File: src/rtl/counter_pkg.sv
// Shared constants and helpers for the tick_counter block.
package counter_pkg;

  localparam logic CNT_UP   = 1'b1;
  localparam logic CNT_DOWN = 1'b0;

  localparam int unsigned DEFAULT_DIV = 32'd5000000;

  // Bits needed to hold 0..v-1, never less than one so a DIV of 1 still has a register.
  function automatic int unsigned clog2_min1(input int unsigned v);
    int unsigned r;
    r = 32'd0;
    for (int i = 0; i < 32; i++) begin
      if ((64'd1 << i) < 64'(v)) begin
        r = 32'(i + 1);
      end else begin
        r = r;
      end
    end
    if (r == 32'd0) begin
      return 32'd1;
    end else begin
      return r;
    end
  endfunction

endpackage

File: src/rtl/tick_prescaler.sv
// Free-running divide-by-DIV phase counter producing a combinational step strobe.
module tick_prescaler
  import counter_pkg::*;
#(
  parameter int unsigned DIV = DEFAULT_DIV
) (
  input  logic clk,
  input  logic rst,
  input  logic en,
  input  logic clr,
  output logic step
);

  localparam int unsigned    DIV_W = clog2_min1(DIV);
  localparam logic [DIV_W-1:0] LAST  = DIV_W'(DIV - 32'd1);
  localparam logic [DIV_W-1:0] ONE   = DIV_W'(32'd1);
  localparam logic [DIV_W-1:0] ZERO  = DIV_W'(32'd0);

  logic [DIV_W-1:0] presc_q;
  logic [DIV_W-1:0] presc_d;

  assign step = en && (presc_q == LAST);

  // Next phase: clear wins, then advance/wrap while enabled, otherwise hold.
  always_comb begin
    presc_d = presc_q;
    if (clr) begin
      presc_d = ZERO;
    end else if (en) begin
      if (presc_q == LAST) begin
        presc_d = ZERO;
      end else begin
        presc_d = presc_q + ONE;
      end
    end else begin
      presc_d = presc_q;
    end
  end

  // Phase register.
  always_ff @(posedge clk or posedge rst) begin
    if (rst) begin
      presc_q <= ZERO;
    end else begin
      presc_q <= presc_d;
    end
  end

endmodule

File: src/rtl/tick_counter.sv
// Prescaled WIDTH-bit up/down counter with load, tick and terminal-count pulses.
// Define TICK_COUNTER_SAT_EN to make the count saturate at its bounds instead of wrapping.
module tick_counter
  import counter_pkg::*;
#(
  parameter int unsigned WIDTH = 32'd4,
  parameter int unsigned DIV   = DEFAULT_DIV
) (
  input  logic             clk,
  input  logic             rst,
  input  logic             en,
  input  logic             up,
  input  logic             load,
  input  logic [WIDTH-1:0] load_val,
  output logic [WIDTH-1:0] count,
  output logic             tick,
  output logic             tc
);

  localparam logic [WIDTH-1:0] CNT_MAX  = {WIDTH{1'b1}};
  localparam logic [WIDTH-1:0] CNT_ZERO = {WIDTH{1'b0}};
  localparam logic [WIDTH-1:0] CNT_ONE  = WIDTH'(32'd1);

  logic             step_s;
  logic [WIDTH-1:0] count_q;
  logic [WIDTH-1:0] count_d;
  logic             tick_q;
  logic             tick_d;
  logic             tc_q;
  logic             tc_d;

  tick_prescaler #(
    .DIV (DIV)
  ) u_presc (
    .clk  (clk),
    .rst  (rst),
    .en   (en),
    .clr  (load),
    .step (step_s)
  );

  // Load beats a coincident step; at a bound the step either wraps or pins, flagging tc.
  always_comb begin
    count_d = count_q;
    tick_d  = 1'b0;
    tc_d    = 1'b0;
    if (load) begin
      count_d = load_val;
    end else if (step_s) begin
      tick_d = 1'b1;
      if (up == CNT_UP) begin
        if (count_q == CNT_MAX) begin
          tc_d = 1'b1;
`ifdef TICK_COUNTER_SAT_EN
          count_d = count_q;
`else
          count_d = CNT_ZERO;
`endif
        end else begin
          count_d = count_q + CNT_ONE;
        end
      end else begin
        if (count_q == CNT_ZERO) begin
          tc_d = 1'b1;
`ifdef TICK_COUNTER_SAT_EN
          count_d = count_q;
`else
          count_d = CNT_MAX;
`endif
        end else begin
          count_d = count_q - CNT_ONE;
        end
      end
    end else begin
      count_d = count_q;
    end
  end

  // Counter and pulse registers.
  always_ff @(posedge clk or posedge rst) begin
    if (rst) begin
      count_q <= CNT_ZERO;
      tick_q  <= 1'b0;
      tc_q    <= 1'b0;
    end else begin
      count_q <= count_d;
      tick_q  <= tick_d;
      tc_q    <= tc_d;
    end
  end

  assign count = count_q;
  assign tick  = tick_q;
  assign tc    = tc_q;

endmodule
File: config.mk
export PLATFORM = ihp-sg13g2
export DESIGN_NAME = tick_counter
export DESIGN_NICKNAME = d
export VERILOG_FILES = /design/src/rtl/counter_pkg.sv /design/src/rtl/tick_prescaler.sv /design/src/rtl/tick_counter.sv
export SDC_FILE = /design/constraint.sdc
export NUM_CORES = 1
export LEC_CHECK = 0
export BUFFER_PORTS_ARGS = -buffer_cell sg13g2_buf_4
export CORE_MARGIN = 18
export CORE_UTILIZATION = 42
export CTS_BUF_LIST = sg13g2_buf_8
export DETAILED_ROUTE_END_ITERATION = 7
export GPL_TIMING_DRIVEN = 0
export PLACE_DENSITY = 0.69
export REMOVE_ABC_BUFFERS = 1
export SLEW_MARGIN = 5
export SYNTH_ARGS = -nofsm -noshare
export SYNTH_HDL_FRONTEND = slang
export SYNTH_SLANG_ARGS = --single-unit
File: constraint.sdc
create_clock -name clk -period 1.8 [get_ports clk]
set_clock_uncertainty 0.1 [all_clocks]
set_input_delay 0.09 -clock clk [delete_from_list [all_inputs] [get_ports clk]]
set_output_delay 0.09 -clock clk [all_outputs]
set_load 0.05 [all_outputs]
File: ihp-sg13g2_excerpts/config.mk
# From ihp-sg13g2/config.mk (excerpt)
# The design's config.mk overrides what is set with ?=.
export DONT_USE_CELLS += \
sg13g2_lgcp_1 \
sg13g2_sighold \
sg13g2_slgcp_1 \
sg13g2_dfrbp_2
export IO_PLACER_V ?= Metal2
export IO_PLACER_H ?= Metal3
export MIN_ROUTING_LAYER    ?= Metal2
export MAX_ROUTING_LAYER    ?= Metal5
File: ihp-sg13g2_excerpts/tech.lef
# From ihp-sg13g2/lef/sg13g2_tech.lef (excerpt)
LAYER Metal2
  TYPE ROUTING ;
  DIRECTION VERTICAL ;
  PITCH 0.48 ;
  WIDTH 0.20 ;
END Metal2
LAYER Metal3
  TYPE ROUTING ;
  DIRECTION HORIZONTAL ;
  PITCH 0.42 ;
  WIDTH 0.20 ;
END Metal3
LAYER Metal4
  TYPE ROUTING ;
  DIRECTION VERTICAL ;
  PITCH 0.48 ;
  WIDTH 0.20 ;
END Metal4
LAYER Metal5
  TYPE ROUTING ;
  DIRECTION HORIZONTAL ;
  PITCH 0.42 ;
  WIDTH 0.20 ;
END Metal5
# From ihp-sg13g2/lef/sg13g2_stdcell.lef (excerpt)
SITE CoreSite
  CLASS CORE ;
  SIZE 0.48 BY 3.78 ;
END CoreSite
File: ihp-sg13g2_excerpts/setRC.tcl
# From ihp-sg13g2/setRC.tcl (excerpt)
# kohm/um and pF/um, for estimates until the routed wires are extracted.
set_layer_rc -layer Metal2 -resistance 2.53519E-03 -capacitance 1.69121E-04
set_layer_rc -layer Metal3 -resistance 1.54329E-03 -capacitance 1.82832E-04
set_layer_rc -layer Metal4 -resistance 6.31424E-04 -capacitance 1.66454E-04
set_layer_rc -layer Metal5 -resistance 6.84051E-04 -capacitance 8.57431E-05
set_wire_rc -signal -resistance 2.07259E-03 -capacitance 1.73072E-04
set_wire_rc -clock -resistance 2.48603E-03 -capacitance 1.44812E-04
File: ihp-sg13g2_excerpts/cells.lib
/* An excerpt, not the whole library; the values are those that the flow read. It holds, for a
   selection of cell families, the type with the most instances after synthesis of run 1. Some cells
   of the worst setup path after layout of run 1 are included. Delay tables are given for some arcs
   of that path, cut to the rows and columns near its slews and loads. Where several tables fit an
   arc's edges, the slowest sets its delay; tables that set no delay on this path are left out.
   Everything else is left out. */
/* ihp-sg13g2/lib/sg13g2_stdcell_typ_1p20V_25C.lib */
library (sg13g2_stdcell_typ_1p20V_25C) {
  delay_model : table_lookup;
  capacitive_load_unit (1,pf);
  leakage_power_unit : "1pW";
  time_unit : "1ns";
  voltage_unit : "1V";
  nom_temperature : 25;
  nom_voltage : 1.2;
  operating_conditions (sg13g2_stdcell_typ_1p20V_25C) {
    process : 1;
    temperature : 25;
    voltage : 1.2;
  }
  lu_table_template (TIMING_DELAY_7x7ds1) {
    variable_1 : input_net_transition;
    variable_2 : total_output_net_capacitance;
  }
  cell (sg13g2_dfrbpq_1) {
    area : 48.9888;
    cell_leakage_power : 510.516;
    pin (Q) {
      direction : "output";
      function : "IQ";
      max_capacitance : 0.3;
      timing () {
        related_pin : "CLK";
        timing_sense : non_unate;
        timing_type : rising_edge;
        cell_rise (TIMING_DELAY_7x7ds1) {
          index_1 ("0.0186, 0.0966");
          index_2 ("0.001, 0.0234");
          values ( \
            "0.156312, 0.221556", \
            "0.193883, 0.259702" \
          );
        }
      }
    }
    pin (CLK) {
      direction : "input";
      capacitance : 0.00276968;
      rise_capacitance : 0.00296935;
      fall_capacitance : 0.00253673;
    }
    pin (D) {
      direction : "input";
      capacitance : 0.00141962;
      rise_capacitance : 0.00140953;
      fall_capacitance : 0.00142972;
    }
    pin (RESET_B) {
      direction : "input";
      capacitance : 0.00508666;
      rise_capacitance : 0.00509659;
      fall_capacitance : 0.00507838;
    }
    ff (IQ,IQN) {
      clear : "RESET_B'";
      clocked_on : "CLK";
      next_state : "D";
    }
  }
  cell (sg13g2_nand2_1) {
    area : 7.2576;
    cell_leakage_power : 81.2456;
    pin (Y) {
      direction : "output";
      function : "!(A*B)";
      max_capacitance : 0.3;
    }
    pin (A) {
      direction : "input";
      capacitance : 0.00288593;
      rise_capacitance : 0.00292764;
      fall_capacitance : 0.00284422;
    }
    pin (B) {
      direction : "input";
      capacitance : 0.00297812;
      rise_capacitance : 0.00309603;
      fall_capacitance : 0.0028602;
    }
  }
  cell (sg13g2_nand3_1) {
    area : 9.072;
    pin (Y) {
      direction : "output";
      function : "!(A*B*C)";
      max_capacitance : 0.3;
      timing () {
        related_pin : "B";
        timing_sense : negative_unate;
        timing_type : combinational;
        cell_fall (TIMING_DELAY_7x7ds1) {
          index_1 ("0.3294, 0.6408");
          index_2 ("0.001, 0.0234, 0.039");
          values ( \
            "0.119542, 0.308527, 0.411013", \
            "0.151558, 0.395689, 0.514605" \
          );
        }
      }
    }
    pin (A) {
      direction : "input";
      capacitance : 0.00287977;
      rise_capacitance : 0.00291574;
      fall_capacitance : 0.0028438;
    }
    pin (B) {
      direction : "input";
      capacitance : 0.00300949;
      rise_capacitance : 0.00311491;
      fall_capacitance : 0.00290407;
    }
    pin (C) {
      direction : "input";
      capacitance : 0.00297917;
      rise_capacitance : 0.00310025;
      fall_capacitance : 0.00285809;
    }
  }
  cell (sg13g2_nand4_1) {
    area : 10.8864;
    pin (Y) {
      direction : "output";
      function : "!(A*B*C*D)";
      max_capacitance : 0.3;
      timing () {
        related_pin : "C";
        timing_sense : negative_unate;
        timing_type : combinational;
        cell_fall (TIMING_DELAY_7x7ds1) {
          index_1 ("0.0186, 0.0966, 0.174");
          index_2 ("0.0234, 0.039");
          values ( \
            "0.257114, 0.379621", \
            "0.287102, 0.410026", \
            "0.31317, 0.436788" \
          );
        }
      }
    }
    pin (A) {
      direction : "input";
      capacitance : 0.00287103;
      rise_capacitance : 0.00290247;
      fall_capacitance : 0.00283958;
    }
    pin (B) {
      direction : "input";
      capacitance : 0.00301034;
      rise_capacitance : 0.00310698;
      fall_capacitance : 0.00291369;
    }
    pin (C) {
      direction : "input";
      capacitance : 0.00302907;
      rise_capacitance : 0.00313842;
      fall_capacitance : 0.00291972;
    }
    pin (D) {
      direction : "input";
      capacitance : 0.00299934;
      rise_capacitance : 0.00312127;
      fall_capacitance : 0.00287742;
    }
  }
  cell (sg13g2_nor2_1) {
    area : 7.2576;
    cell_leakage_power : 82.9235;
    pin (Y) {
      direction : "output";
      function : "!(A+B)";
      max_capacitance : 0.3;
    }
    pin (A) {
      direction : "input";
      capacitance : 0.00304068;
      rise_capacitance : 0.00301218;
      fall_capacitance : 0.00306918;
    }
    pin (B) {
      direction : "input";
      capacitance : 0.00291906;
      rise_capacitance : 0.00299277;
      fall_capacitance : 0.00284534;
    }
  }
  cell (sg13g2_nor4_2) {
    area : 21.7728;
    pin (Y) {
      direction : "output";
      function : "!(A+B+C+D)";
      max_capacitance : 0.6;
      timing () {
        related_pin : "B";
        timing_sense : negative_unate;
        timing_type : combinational;
        cell_rise (TIMING_DELAY_7x7ds1) {
          index_1 ("0.174, 0.3294");
          index_2 ("0.001, 0.0468");
          values ( \
            "0.148284, 0.429142", \
            "0.171035, 0.469407" \
          );
        }
      }
    }
    pin (A) {
      direction : "input";
      capacitance : 0.00575888;
      rise_capacitance : 0.00569235;
      fall_capacitance : 0.0058254;
    }
    pin (B) {
      direction : "input";
      capacitance : 0.00571716;
      rise_capacitance : 0.00569981;
      fall_capacitance : 0.0057345;
    }
    pin (C) {
      direction : "input";
      capacitance : 0.00567206;
      rise_capacitance : 0.00570015;
      fall_capacitance : 0.00564397;
    }
    pin (D) {
      direction : "input";
      capacitance : 0.00553397;
      rise_capacitance : 0.00571868;
      fall_capacitance : 0.00534926;
    }
  }
  cell (sg13g2_o21ai_1) {
    area : 9.072;
    pin (Y) {
      direction : "output";
      function : "!((A1+A2)*B1)";
      max_capacitance : 0.3;
      timing () {
        related_pin : "A2";
        timing_sense : negative_unate;
        timing_type : combinational;
        cell_rise (TIMING_DELAY_7x7ds1) {
          index_1 ("0.0186, 0.0966");
          index_2 ("0.001, 0.0234, 0.039");
          values ( \
            "0.0584838, 0.216364, 0.323736", \
            "0.0878974, 0.251992, 0.359716" \
          );
        }
      }
    }
    pin (A1) {
      direction : "input";
      capacitance : 0.00337155;
      rise_capacitance : 0.00346418;
      fall_capacitance : 0.00327892;
    }
    pin (A2) {
      direction : "input";
      capacitance : 0.0033406;
      rise_capacitance : 0.00352754;
      fall_capacitance : 0.00315366;
    }
    pin (B1) {
      direction : "input";
      capacitance : 0.00320963;
      rise_capacitance : 0.00329962;
      fall_capacitance : 0.00311964;
    }
  }
  cell (sg13g2_xor2_1) {
    area : 14.5152;
    pin (X) {
      direction : "output";
      function : "(A^B)";
      max_capacitance : 0.3;
      timing () {
        related_pin : "B";
        timing_sense : positive_unate;
        timing_type : combinational;
        when : "!A";
        cell_fall (TIMING_DELAY_7x7ds1) {
          index_1 ("0.174, 0.3294");
          index_2 ("0.001, 0.0234");
          values ( \
            "0.133433, 0.197358", \
            "0.163567, 0.230612" \
          );
        }
      }
    }
    pin (A) {
      direction : "input";
      capacitance : 0.00574527;
      rise_capacitance : 0.00581365;
      fall_capacitance : 0.00567688;
    }
    pin (B) {
      direction : "input";
      capacitance : 0.00513561;
      rise_capacitance : 0.00521677;
      fall_capacitance : 0.00505445;
    }
  }
}
-- Cells and area after synthesis of run 1, for the excerpt's cell types
- instances and area (cell ; number ; total area (um^2)):
    dfrbpq_1 ; 29 ; 1420.7
    nor2_1 ; 24 ; 174.2
    nand2_1 ; 16 ; 116.1
    nand4_1 ; 15 ; 163.3
    xor2_1 ; 11 ; 159.7
    nand3_1 ; 9 ; 81.6
    o21ai_1 ; 6 ; 54.4
    nor4_2 ; 3 ; 65.3
    other types (18) ; 67 ; 678.5
    total ; 180 ; 2913.9

-- Worst setup path after layout of run 1, arc by arc
Extracted parasitics: loads include the wires, and delays are computed at the effective capacitance, not at the whole load.
- path kind: register to register
- clock arrival at the launching flip-flop: 0.1670 ns
- arcs (cell ; pins ; edges ; input wire delay (ns) ; slew at the input (ns) ; fanout ; load capacitance (pF) ; arc delay (ns) ; arrival at the output (ns)):
    dfrbpq_1 ; CLK -> Q ; rise -> rise ; 0.0000 ; 0.0242 ; 3 ; 0.0176 ; 0.2070 ; 0.3740
    nand4_1 ; C -> Y ; rise -> fall ; 0.0004 ; 0.0792 ; 4 ; 0.0244 ; 0.2875 ; 0.6619
    nor4_2 ; B -> Y ; fall -> rise ; 0.0006 ; 0.2896 ; 8 ; 0.0396 ; 0.4122 ; 1.0747
    nand3_1 ; B -> Y ; rise -> fall ; 0.0010 ; 0.3874 ; 3 ; 0.0145 ; 0.2458 ; 1.3215
    xor2_1 ; B -> X ; fall -> fall ; 0.0002 ; 0.1851 ; 1 ; 0.0048 ; 0.1465 ; 1.4682
    o21ai_1 ; A2 -> Y ; fall -> rise ; 0.0000 ; 0.0753 ; 1 ; 0.0045 ; 0.1053 ; 1.5736
- data arrival time: 1.5736 ns
- data required time: 1.7322 ns
- slack: 0.1586 ns

==> metrics.md, run 1 <==
| Metric | Value |
|---|---|
| Run status | complete, no violations |
| Share of layout cells above drive strength 1 | 0.126 |
| Largest net degree at the start of global routing | 9 |
| Startpoint types | register |
| DR iter-0 viols | 100 |
| Post-detailed-route wirelength per cell | 23.1 um |
| CTS sink cnt | 29 |
| Fin area | 3430 sq um |
| Average cell area after synthesis | 16.2 sq um |
| Min cycle time layout | 1.64 ns |
| First drt pass iteration count | 4 |
| GPL Wtd Cong | 0.494 |
| Post-cts resize count | 0 |
| Placed cell areas | 3170 sq um |
| Via Count | 1368 |
| Max-fanout violation count | 0 |
| Area occupied by multi-input gates | 1400 sq um |
| Most numerous cell in the Yosys netlist | dfrbpq_1 |
| Slowest-stage cell, CP | nor4_2 |
| Leakage | 217 nW |
| CP endpoint kind | register |
| Initial antenna violation count | 0 |
| Tap Cells | 0 |
| Max_slew headroom | 0.839 |
| Routed wire length | 4970 um |
| Setup violators final | 0 |
| Height of the die | 119 um |
| Arr. time, crit path | 1.57 ns |
| DP HPWL | 3810 um |
| Top post-synthesis cells by area | dfrbpq_1, nor2_1, nand4_1 |
| Dpl cells | 201 |
| Rows | 21 |
| Total Power | 0.00154 W |
| Drc violations | 0 |
| Fin crit share | 0.912 |
| RSZ-0062 raised after global routing | false |
| Pwr Density | 450 nW/um^2 |
| Max Cap Viol | 0 |
| Synth Instances | 180 |
| Via density | 6.36 |
| Clk pin slew, worst setup/hold paths | 0.02 ns |
| Buf/Inv on CP | 0 |
| CP peak stage delay | 0.41 ns |
| Clock buffer depth | 2 |
| CP top delay family | simple AND/OR/NAND/NOR gates |
| Post-synthesis sequential element count | 29 |
| First-pass GRT wire length | 8380 um |
| Setup TNS | 0 ns |
| Core footprint | 6590 sq um |
| Area grow syn2layout | 17.6% |
| FF+latch area | 1420 sq um |
| Critical path fanouts, max | 8 |
| Synth cell count leaders | dfrbpq_1, nor2_1, nand2_1 |
| Total GRT Usage | 0.0538 |
| Final antenna-violating net count | 0 |
| Area of the die | 14200 sq um |
| Die width | 119 um |
| Final nets | 223 |
| Filler cells | 368 |
| Tightest Pin Transition | 0.403 ns |
| Total grt overflow | 0 |
| Yosys warns | 1 |
| Number of port buffers | 14 |
| Vias in the first global route | 1391 |
| Top-level I/O count | 15 |
| CTS tree | built |
| Maximum clock frequency | 0.609 GHz |
| Required time worst endpoint | 1.73 ns |
| Synth top area share | 0.488 |
| # diodes | 0 |
| CTS Buf Count | 9 |
| Prevailing post-synth register cell | dfrbpq_1 |
| Crit Path Category | register to register |
| Post-Layout Cell Count | 215 |
| H-Tree Depth | 3 |
| Post-synth cell types | 26 |
| Worst skew pair latency | 0.17 ns |
| Sequential-to-total area share from yosys stat | 0.488 |
| Crit path cell chain | nand4_1, nor4_2, nand3_1, xor2_1, o21ai_1 |
| Mapped Area | 2910 sq um |
| Post-synth top area cell | dfrbpq_1 |
| Final Slew Violations | 0 |
| CTS root buffer | buf_8 |
| Worst IR Drop VDD | 3.40 mV |
| Initial core utilization | 0.442 |
| Final count of hold timing violations | 0 |
| Hold crit path type | primary input to register |
## worst min-delay path, stage by stage
cell and delay, ns:
buf_4 0.06, nand2_1 0.03, o21ai_1 0.05
## final timing paths
check	slack [ns]	from	depth (start not counted)	endpoint
max	0.16	u_presc.presc_q[5]	5	count[0]
min	0.002	load_val[0]	3	count[0]
max reg2reg	0.16	u_presc.presc_q[5]	5	count[0]
min reg2reg	0.22	u_presc.presc_q[8]	2	u_presc.presc_q[8]
max in group asynchronous	0.92	rst	5	u_presc.presc_q[4]
min in group asynchronous	0.13	rst	3	tick
## flip-flops by register name (all words and copies together), names as in the netlist
register / flops
tc: 1
tick: 1
u_presc.presc_q: 23
count: 4
## stage by stage
stage               setup WS [ns]   util  hold slack [ns]
CTS                         0.169  0.520         0.000886
detailed placement          0.185  0.480            0.159
floorplan                   0.416      -           0.0427
global placement            0.190  0.465            0.155
finish                      0.159  0.520          0.00165
global route               0.0220  0.520           0.0113
## power by group
group          total [W]  internal (W)  switching [W]
sequential      0.000899      0.000889      0.0000108
combinational  0.0000830     0.0000352      0.0000477
clock           0.000560      0.000370       0.000190
total            0.00154       0.00129       0.000248
## what timing repair did
action | in CTS | in global routing
hold endpoints to repair | 2 | 0
setup buffers | 0 | 0
hold buffers | 2 | 0
## kinds of logic after synthesis
kind of cell,synth area share
and+or+nand+nor,0.311
DFF,0.488
xor gates and xnor gates,0.110
AOI/OAI and AO/OA,0.0529
buffers and inverters,0.0330
muxes,0.00623
## cells in the final DEF, fill, tap and decap left out, types with 5 or more instances in the layout
cell type / instances
a21oi_1: 7
inv_1: 11
buf_1: 14
nand4_1: 15
o21ai_1: 6
xor2_1: 11
nor2_1: 24
and2_1: 5
buf_4: 14
dfrbpq_1: 29
nand2_1: 16
nor3_1: 8
xnor2_1: 11
buf_8: 9
nand3_1: 9
## layout make-up
class / instances / area share
sequential: 29 / 0.415
inverter: 8 / 0.0127
clock buffer: 9 / 0.0619
clock inverter: 3 / 0.00476
multi-input combinational: 136 / 0.408
timing repair buffer: 30 / 0.0985
## routing by layer
metal | vias to the layer above | part of all wire | global-route usage | wire length (um)
Metal1 | 712 | - | - | -
Metal2 | 628 | 0.55 | 0.138 | 2730
Metal3 | 28 | 0.43 | 0.0836 | 2120
Metal4 | 0 | 0.025 | 0 | 124
Metal5 | - | 0 | 0 | 0
Note: power is estimated with default switching activity, not from simulation.
==> inputs of run 2 (changes only) <==
Settings changed: REMOVE_ABC_BUFFERS 1 to default.
==> metrics.md, run 2 (synthesized netlist as in run 1, its figures left out) <==
| Metric | Value |
|---|---|
| GPL Wtd Cong | 0.436 (-12%) |
| Dpl cells | 202 (+0.50%) |
| CTS sink cnt | 29 (unchanged) |
| RSZ-0062 raised after global routing | false |
| Reg-to-reg endpoint | count[0] |
| Leakage | 211 nW (-2.9%) |
| Critical path fanouts, max | 8 (unchanged) |
| Post-Syn Nets | 189 |
| Number of port buffers | 13 (-1) |
| Final antenna-violating net count | 0 (unchanged) |
| Pwr Density | 445 nW/um^2 (-1.0%) |
| Tap Cells | 0 (unchanged) |
| Core footprint | 6590 sq um (unchanged) |
| Arr. time, crit path | 1.54 ns (-0.03 ns) |
| CP peak stage delay | 0.34 ns (-0.07 ns) |
| Max-fanout violation count | 0 (unchanged) |
| Final Util | 0.526 (+0.00606) |
| Total grt overflow | 0 (unchanged) |
| Hold crit path type | primary input to register |
| Setup TNS | 0 ns (unchanged) |
| Reg2reg start | u_presc.presc_q[3] |
| Die width | 119 um (unchanged) |
| Crit Path Category | register to register |
| First-pass GRT wire length | 8560 um (+2.1%) |
| Max reg flops | 23 (unchanged) |
| CTS root buffer | buf_8 |
| Drc violations | 0 (unchanged) |
| Total Power | 0.00154 W (+0.11%) |
| Internal power | 0.00129 W (about the same) |
| DR iter-0 viols | 104 (+4.0%) |
| Sequential Power Share | 0.582 (about the same) |
| Height of the die | 119 um (unchanged) |
| GR Layer Usage Metal2 | 0.148 (+0.0100) |
| Setup violators final | 0 (unchanged) |
| H-Tree Depth | 3 (unchanged) |
| Hold Startpoint | load_val[2] |
| Run status | complete, no violations |
| Slowest-stage cell, CP | nor4_2 |
| Max_slew headroom | 0.848 (+0.00894) |
| Switching power | 0.000249 W (+0.47%) |
| Largest net degree at the start of global routing | 9 (unchanged) |
| Max Cap Viol | 0 (unchanged) |
| Clock buffer depth | 2 (unchanged) |
| Clock network fraction of design power | 0.363 (about the same) |
| Worst r2r path cells | 7 (+2) |
| Final nets | 227 (+1.8%) |
| Global routing usage on Metal4 | 0 (unchanged) |
| Fin crit share | 0.889 (-0.0230) |
| Top-level I/O count | 15 (unchanged) |
| Sw Ratio | 0.162 (+0.000583) |
| Worst IR Drop VDD | 3.19 mV (-6.1%) |
| Rows | 21 (unchanged) |
| Worst skew pair latency | 0.17 ns (about the same) |
| Crit path cell chain | nand4_1, buf_4, buf_1, nor4_2, nand3_1, xor2_1, o21ai_1 |
| Setup ws final | 0.200 ns (+0.0414 ns) |
| Area of the die | 14200 sq um (unchanged) |
| CP endpoint kind | register |
| Flop2flop setup slack | 0.20 ns (+0.04 ns) |
| Hold-critical path depth | 2 (-1) |
| Total GRT Usage | 0.0554 (+0.00152) |
| Tightest Pin Transition | 0.381 ns (-0.0224 ns) |
| Initial core utilization | 0.442 (unchanged) |
| Gr busiest metal | Metal2 |
| Final count of hold timing violations | 0 (unchanged) |
| Post-Layout Cell Count | 219 (+1.9%) |
| Vias in the first global route | 1414 (+1.7%) |
| Post-detailed-route wirelength per cell | 23.1 um (-0.25%) |
| Share of layout cells above drive strength 1 | 0.128 (+0.00227) |
| Initial antenna violation count | 0 (unchanged) |
| CTS Buf Count | 9 (unchanged) |
| Required time worst endpoint | 1.74 ns (about the same) |
| Final Slew Violations | 0 (unchanged) |
| Area grow syn2layout | 19.0% |
| Biggest register | u_presc.presc_q |
| Routed wire length | 5050 um (+1.6%) |
| Worst Hold End | count[2] |
| Startpoint types | register |
| Min cycle time layout | 1.60 ns (-0.0414 ns) |
| Commonest non-fill, non-tap cell in the layout | dfrbpq_1 |
| CTS tree | built |
| Via Count | 1329 (-2.9%) |
| Metal3 Use GR | 0.0813 (-0.00229) |
| First drt pass iteration count | 4 (unchanged) |
| Via density | 6.07 (-4.6%) |
| Maximum clock frequency | 0.625 GHz (+2.6%) |
| Gate power share | 0.055 (about the same) |
| Clk pin slew, worst setup/hold paths | 0.02 ns (about the same) |
| # diodes | 0 (unchanged) |
| DP HPWL | 3750 um (-1.6%) |
| Pre-CTS WS | 0.180 ns (-0.00495 ns) |
| Most frequent cells in the layout | dfrbpq_1, nor2_1, buf_1, nand2_1, nand4_1 |
## run 2: routing by layer
metal	routed length (um)	vias up
Metal1	-	721
Metal5	0	-
Metal2	2860	582
Metal4	112	0
Metal3	2080	26
## run 2: stage by stage
| stage | hold slack (ns) | area [sq um] |
|---|---|---|
| 2_1_floorplan | 0.0894 | 2910 |
| 4_1_cts | 0.0204 | 3450 |
| 5_1_grt | 0.0175 | 3470 |
| 3_5_place_dp | 0.159 | 3170 |
| 3_3_place_gp | 0.154 | 3100 |
| 6_report | 0.0273 | 3470 |
## run 2: worst max path at each step
stage	start	cells after the start	to	slack [ns]
after floorplan	u_presc.presc_q[0]	5	count[0]	0.47
after global placement	u_presc.presc_q[5]	5	count[0]	0.21
after detailed placement	u_presc.presc_q[5]	7	u_presc.presc_q[17]	0.18
after CTS	u_presc.presc_q[5]	7	u_presc.presc_q[17]	0.16
after global routing	u_presc.presc_q[7]	7	u_presc.presc_q[17]	0.04
final	u_presc.presc_q[3]	7	count[0]	0.20
## run 2: power by group through the flow
stage / Clock (W) / Combinational (W) / Sequential (W)
floorplan: 0 / 0.0000345 / 0.000917
global placement: 0 / 0.0000759 / 0.000906
detailed placement: 0 / 0.0000806 / 0.000906
CTS: 0.000575 / 0.0000852 / 0.000899
global route: 0.000605 / 0.0000924 / 0.000901
finish: 0.000561 / 0.0000843 / 0.000899
## run 2: repair_timing
action                                  in CTS  in global routing
resized for setup                            0                  0
setup buffers                                0                  2
hold endpoints to repair                     3                  0
hold buffers                                 3                  0
endpoints found under the setup margin       0                  1
## run 2: final cells by class
cell class	instances	area, sq um
buffer	7	52.6
clock inverter	3	16.3
clock buffer	9	212
timing repair buffer	27	325
inverter	8	43.5
multi-input combinational	136	1400
sequential	29	1420
fill	387	3120
## run 2: critical path, delay by kind of cell, from the launching register on
family,cells,cell delay (ns)
simple gates,3,0.72
flops,1,0.21
xor+xnor,1,0.15
compound gates,1,0.09
buf+inv,2,0.19
==> inputs of run 3 (changes only) <==
Settings changed: CORE_UTILIZATION 42 to 55, PLACE_DENSITY 0.69 to 0.84, SYNTH_HIERARCHICAL from default to 1.
==> metrics.md, run 3 <==
| Metric | Value |
|---|---|
| Run status | complete, no violations |
| Post-Syn Nets | 184 (-2.6%) |
| Post-detailed-route wirelength per cell | 24.4 um (+5.7%) |
| Post-synth cell types | 31 (+19%) |
| Compound-gate portion of the synthesized area | 0.100 (+0.0474) |
| Number of port buffers | 14 (+1) |
| Setup violators final | 0 (unchanged) |
| Mapped Area | 2930 sq um (+0.56%) |
| Core footprint | 5210 sq um (-21%) |
| Fin area | 3480 sq um (+0.47%) |
| GPL Wtd Cong | 0.468 (+7.5%) |
| Tightest Pin Transition | 0.333 ns (-0.0480 ns) |
| CTS root buffer | buf_8 |
| Startpoint types | register |
| Total grt overflow | 0 (unchanged) |
| Maximum clock frequency | 0.615 GHz (-1.7%) |
| CTS sink cnt | 29 (unchanged) |
| Hold crit path type | primary input to register |
| First-pass GRT wire length | 8630 um (+0.76%) |
| Leakage | 130 nW (-38%) |
| Top post-synthesis cells by area | dfrbpq_1, o21ai_1, nor2_1 |
| FF+latch area | 1420 sq um (unchanged) |
| H-Tree Depth | 3 (unchanged) |
| Final antenna-violating net count | 0 (unchanged) |
| Synth cell count leaders | dfrbpq_1, nor2_1, o21ai_1 |
| Final Slew Violations | 0 (unchanged) |
| Critical path fanouts, max | 8 (unchanged) |
| Area occupied by multi-input gates | 1400 sq um (+0.39%) |
| Setup TNS | 0 ns (unchanged) |
| Largest family of logic cells by synthesized area | simple AND/OR/NAND/NOR gates |
| Max reg flops | 23 (unchanged) |
| Filler cells | 235 (-39%) |
| Sequential-to-total area share from yosys stat | 0.485 (-0.00273) |
| Arr. time, crit path | 1.57 ns (+0.03 ns) |
| RSZ-0062 raised after global routing | false |
| Fin crit share | 0.904 (+0.0151) |
| Most numerous cell in the Yosys netlist | dfrbpq_1 |
| Vias in the first global route | 1419 (+0.35%) |
| Rows | 19 (-9.5%) |
| Area grow syn2layout | 18.9% (about the same) |
| DR iter-0 viols | 138 (+33%) |
| Top-level I/O count | 15 (unchanged) |
| CTS Buf Count | 9 (unchanged) |
| Xor/xnor share of the synthesized area | 0.0743 (-0.0353) |
| Max_slew headroom | 0.867 (+0.0192) |
| Tap Cells | 0 (unchanged) |
| Required time worst endpoint | 1.75 ns (about the same) |
| Post-synth top area cell | dfrbpq_1 |
| Die width | 109 um (-8.6%) |
| Average cell area after synthesis | 16.7 sq um (+3.4%) |
| Placed cell areas | 3200 sq um (+0.97%) |
| Total GRT Usage | 0.0636 (+0.00819) |
| Via density | 6.86 (+13%) |
| Biggest register | u_presc/presc_q |
| DP HPWL | 3950 um (+5.4%) |
| Synth top area share | 0.485 (-0.00273) |
| Max Cap Viol | 0 (unchanged) |
| Pwr Density | 441 nW/um^2 (-0.96%) |
| Routed wire length | 5200 um (+2.8%) |
| Via Count | 1462 (+10%) |
| Area of the die | 11900 sq um (-17%) |
| Worst skew pair latency | 0.17 ns (about the same) |
| Yosys warns | 4 (+3) |
| Post-synthesis sequential element count | 29 (unchanged) |
| Initial core utilization | 0.563 (+0.121) |
| Worst IR Drop VDD | 2.19 mV (-31%) |
| Initial antenna violation count | 0 (unchanged) |
| Commonest non-fill, non-tap cell in the layout | dfrbpq_1 |
| CP endpoint kind | register |
| First drt pass iteration count | 4 (unchanged) |
| Crit Path Category | register to register |
| Most frequent cells in the layout | dfrbpq_1, nor2_1, o21ai_1, buf_4, buf_1 |
| Final nets | 221 (-2.6%) |
| Mux cell area share after synthesis | 0.0254 (+0.0192) |
| Drc violations | 0 (unchanged) |
| Prevailing post-synth register cell | dfrbpq_1 |
| Clock buffer depth | 2 (unchanged) |
| Final Util | 0.669 (+0.143) |
| Largest net degree at the start of global routing | 9 (unchanged) |
| Clk pin slew, worst setup/hold paths | 0.02 ns (about the same) |
| Min cycle time layout | 1.63 ns (+0.0272 ns) |
| Height of the die | 109 um (-8.6%) |
| Simple-Gate Fraction of Synth Area | 0.276 (-0.0346) |
| Max-fanout violation count | 0 (unchanged) |
| # diodes | 0 (unchanged) |
| CTS tree | built |
| Synth Instances | 175 (-2.8%) |
| Worst-case hold slack | 0.0187 ns (-0.00854 ns) |
| Final count of hold timing violations | 0 (unchanged) |
| Share of layout cells above drive strength 1 | 0.141 (+0.0130) |
## run 3: worst max-delay path, cell delays in order (launching register included)
cell      delay, ns
dfrbpq_1       0.23
nand4_1        0.12
buf_1          0.12
buf_1          0.15
or4_1          0.30
nor3_2         0.17
o21ai_1        0.10
xnor2_1        0.11
mux2_1         0.11
## run 3: final cells by class
cell class,count,share of cell area
Sequential cell,29,0.408
Multi-Input combinational cell,129,0.403
Timing Repair Buffer,26,0.0911
Clock buffer,9,0.0609
Buffer,7,0.0172
Inverter,10,0.0156
Clock inverter,3,0.00469
## run 3: power by group
| group | switching [W] | internal (W) |
|---|---|---|
| combinational | 0.0000471 | 0.0000363 |
| clock | 0.000184 | 0.000370 |
| sequential | 0.0000128 | 0.000886 |
| total | 0.000244 | 0.00129 |
## run 3: routing by layer
metal   wire, um  up-vias  track usage
Metal5         0        -            0
Metal4       353        0      0.00121
Metal3      2040       75       0.0867
Metal2      2810      658        0.179
Metal1         -      729            -
## run 3: worst paths after layout
kind,start,to,slack [ns],cells after the start
max,u_presc/presc_q[3],count[2],0.17,8
min,load_val[2],count[2],0.02,2
max reg2reg,u_presc/presc_q[3],count[2],0.17,8
min reg2reg,u_presc/presc_q[17],u_presc/presc_q[17],0.23,2
max in group asynchronous,rst,u_presc/presc_q[0],0.75,5
min in group asynchronous,rst,u_presc/presc_q[9],0.04,2
## run 3: cells by family after synthesis
kind of cell | Yosys count
simple gates | 81
buf+inv | 17
flops | 29
compound gates | 29
mux | 4
xor+xnor | 15
## run 3: timing repair
action | in CTS | in global routing
resized for setup | 0 | 1
hold endpoints to repair | 3 | 0
setup endpoints to repair | 0 | 4
hold buffers | 3 | 0
setup buffers | 0 | 0
## run 3: per-stage QoR
stage | power, W | cells | worst slack, ns
floorplan | 0.000947 | 175 | 0.336
global placement | 0.000977 | 189 | 0.171
detailed placement | 0.000985 | 198 | 0.0696
CTS | 0.00154 | 213 | 0.0607
global route | 0.00158 | 213 | 0.0680
finish | 0.00154 | 213 | 0.173
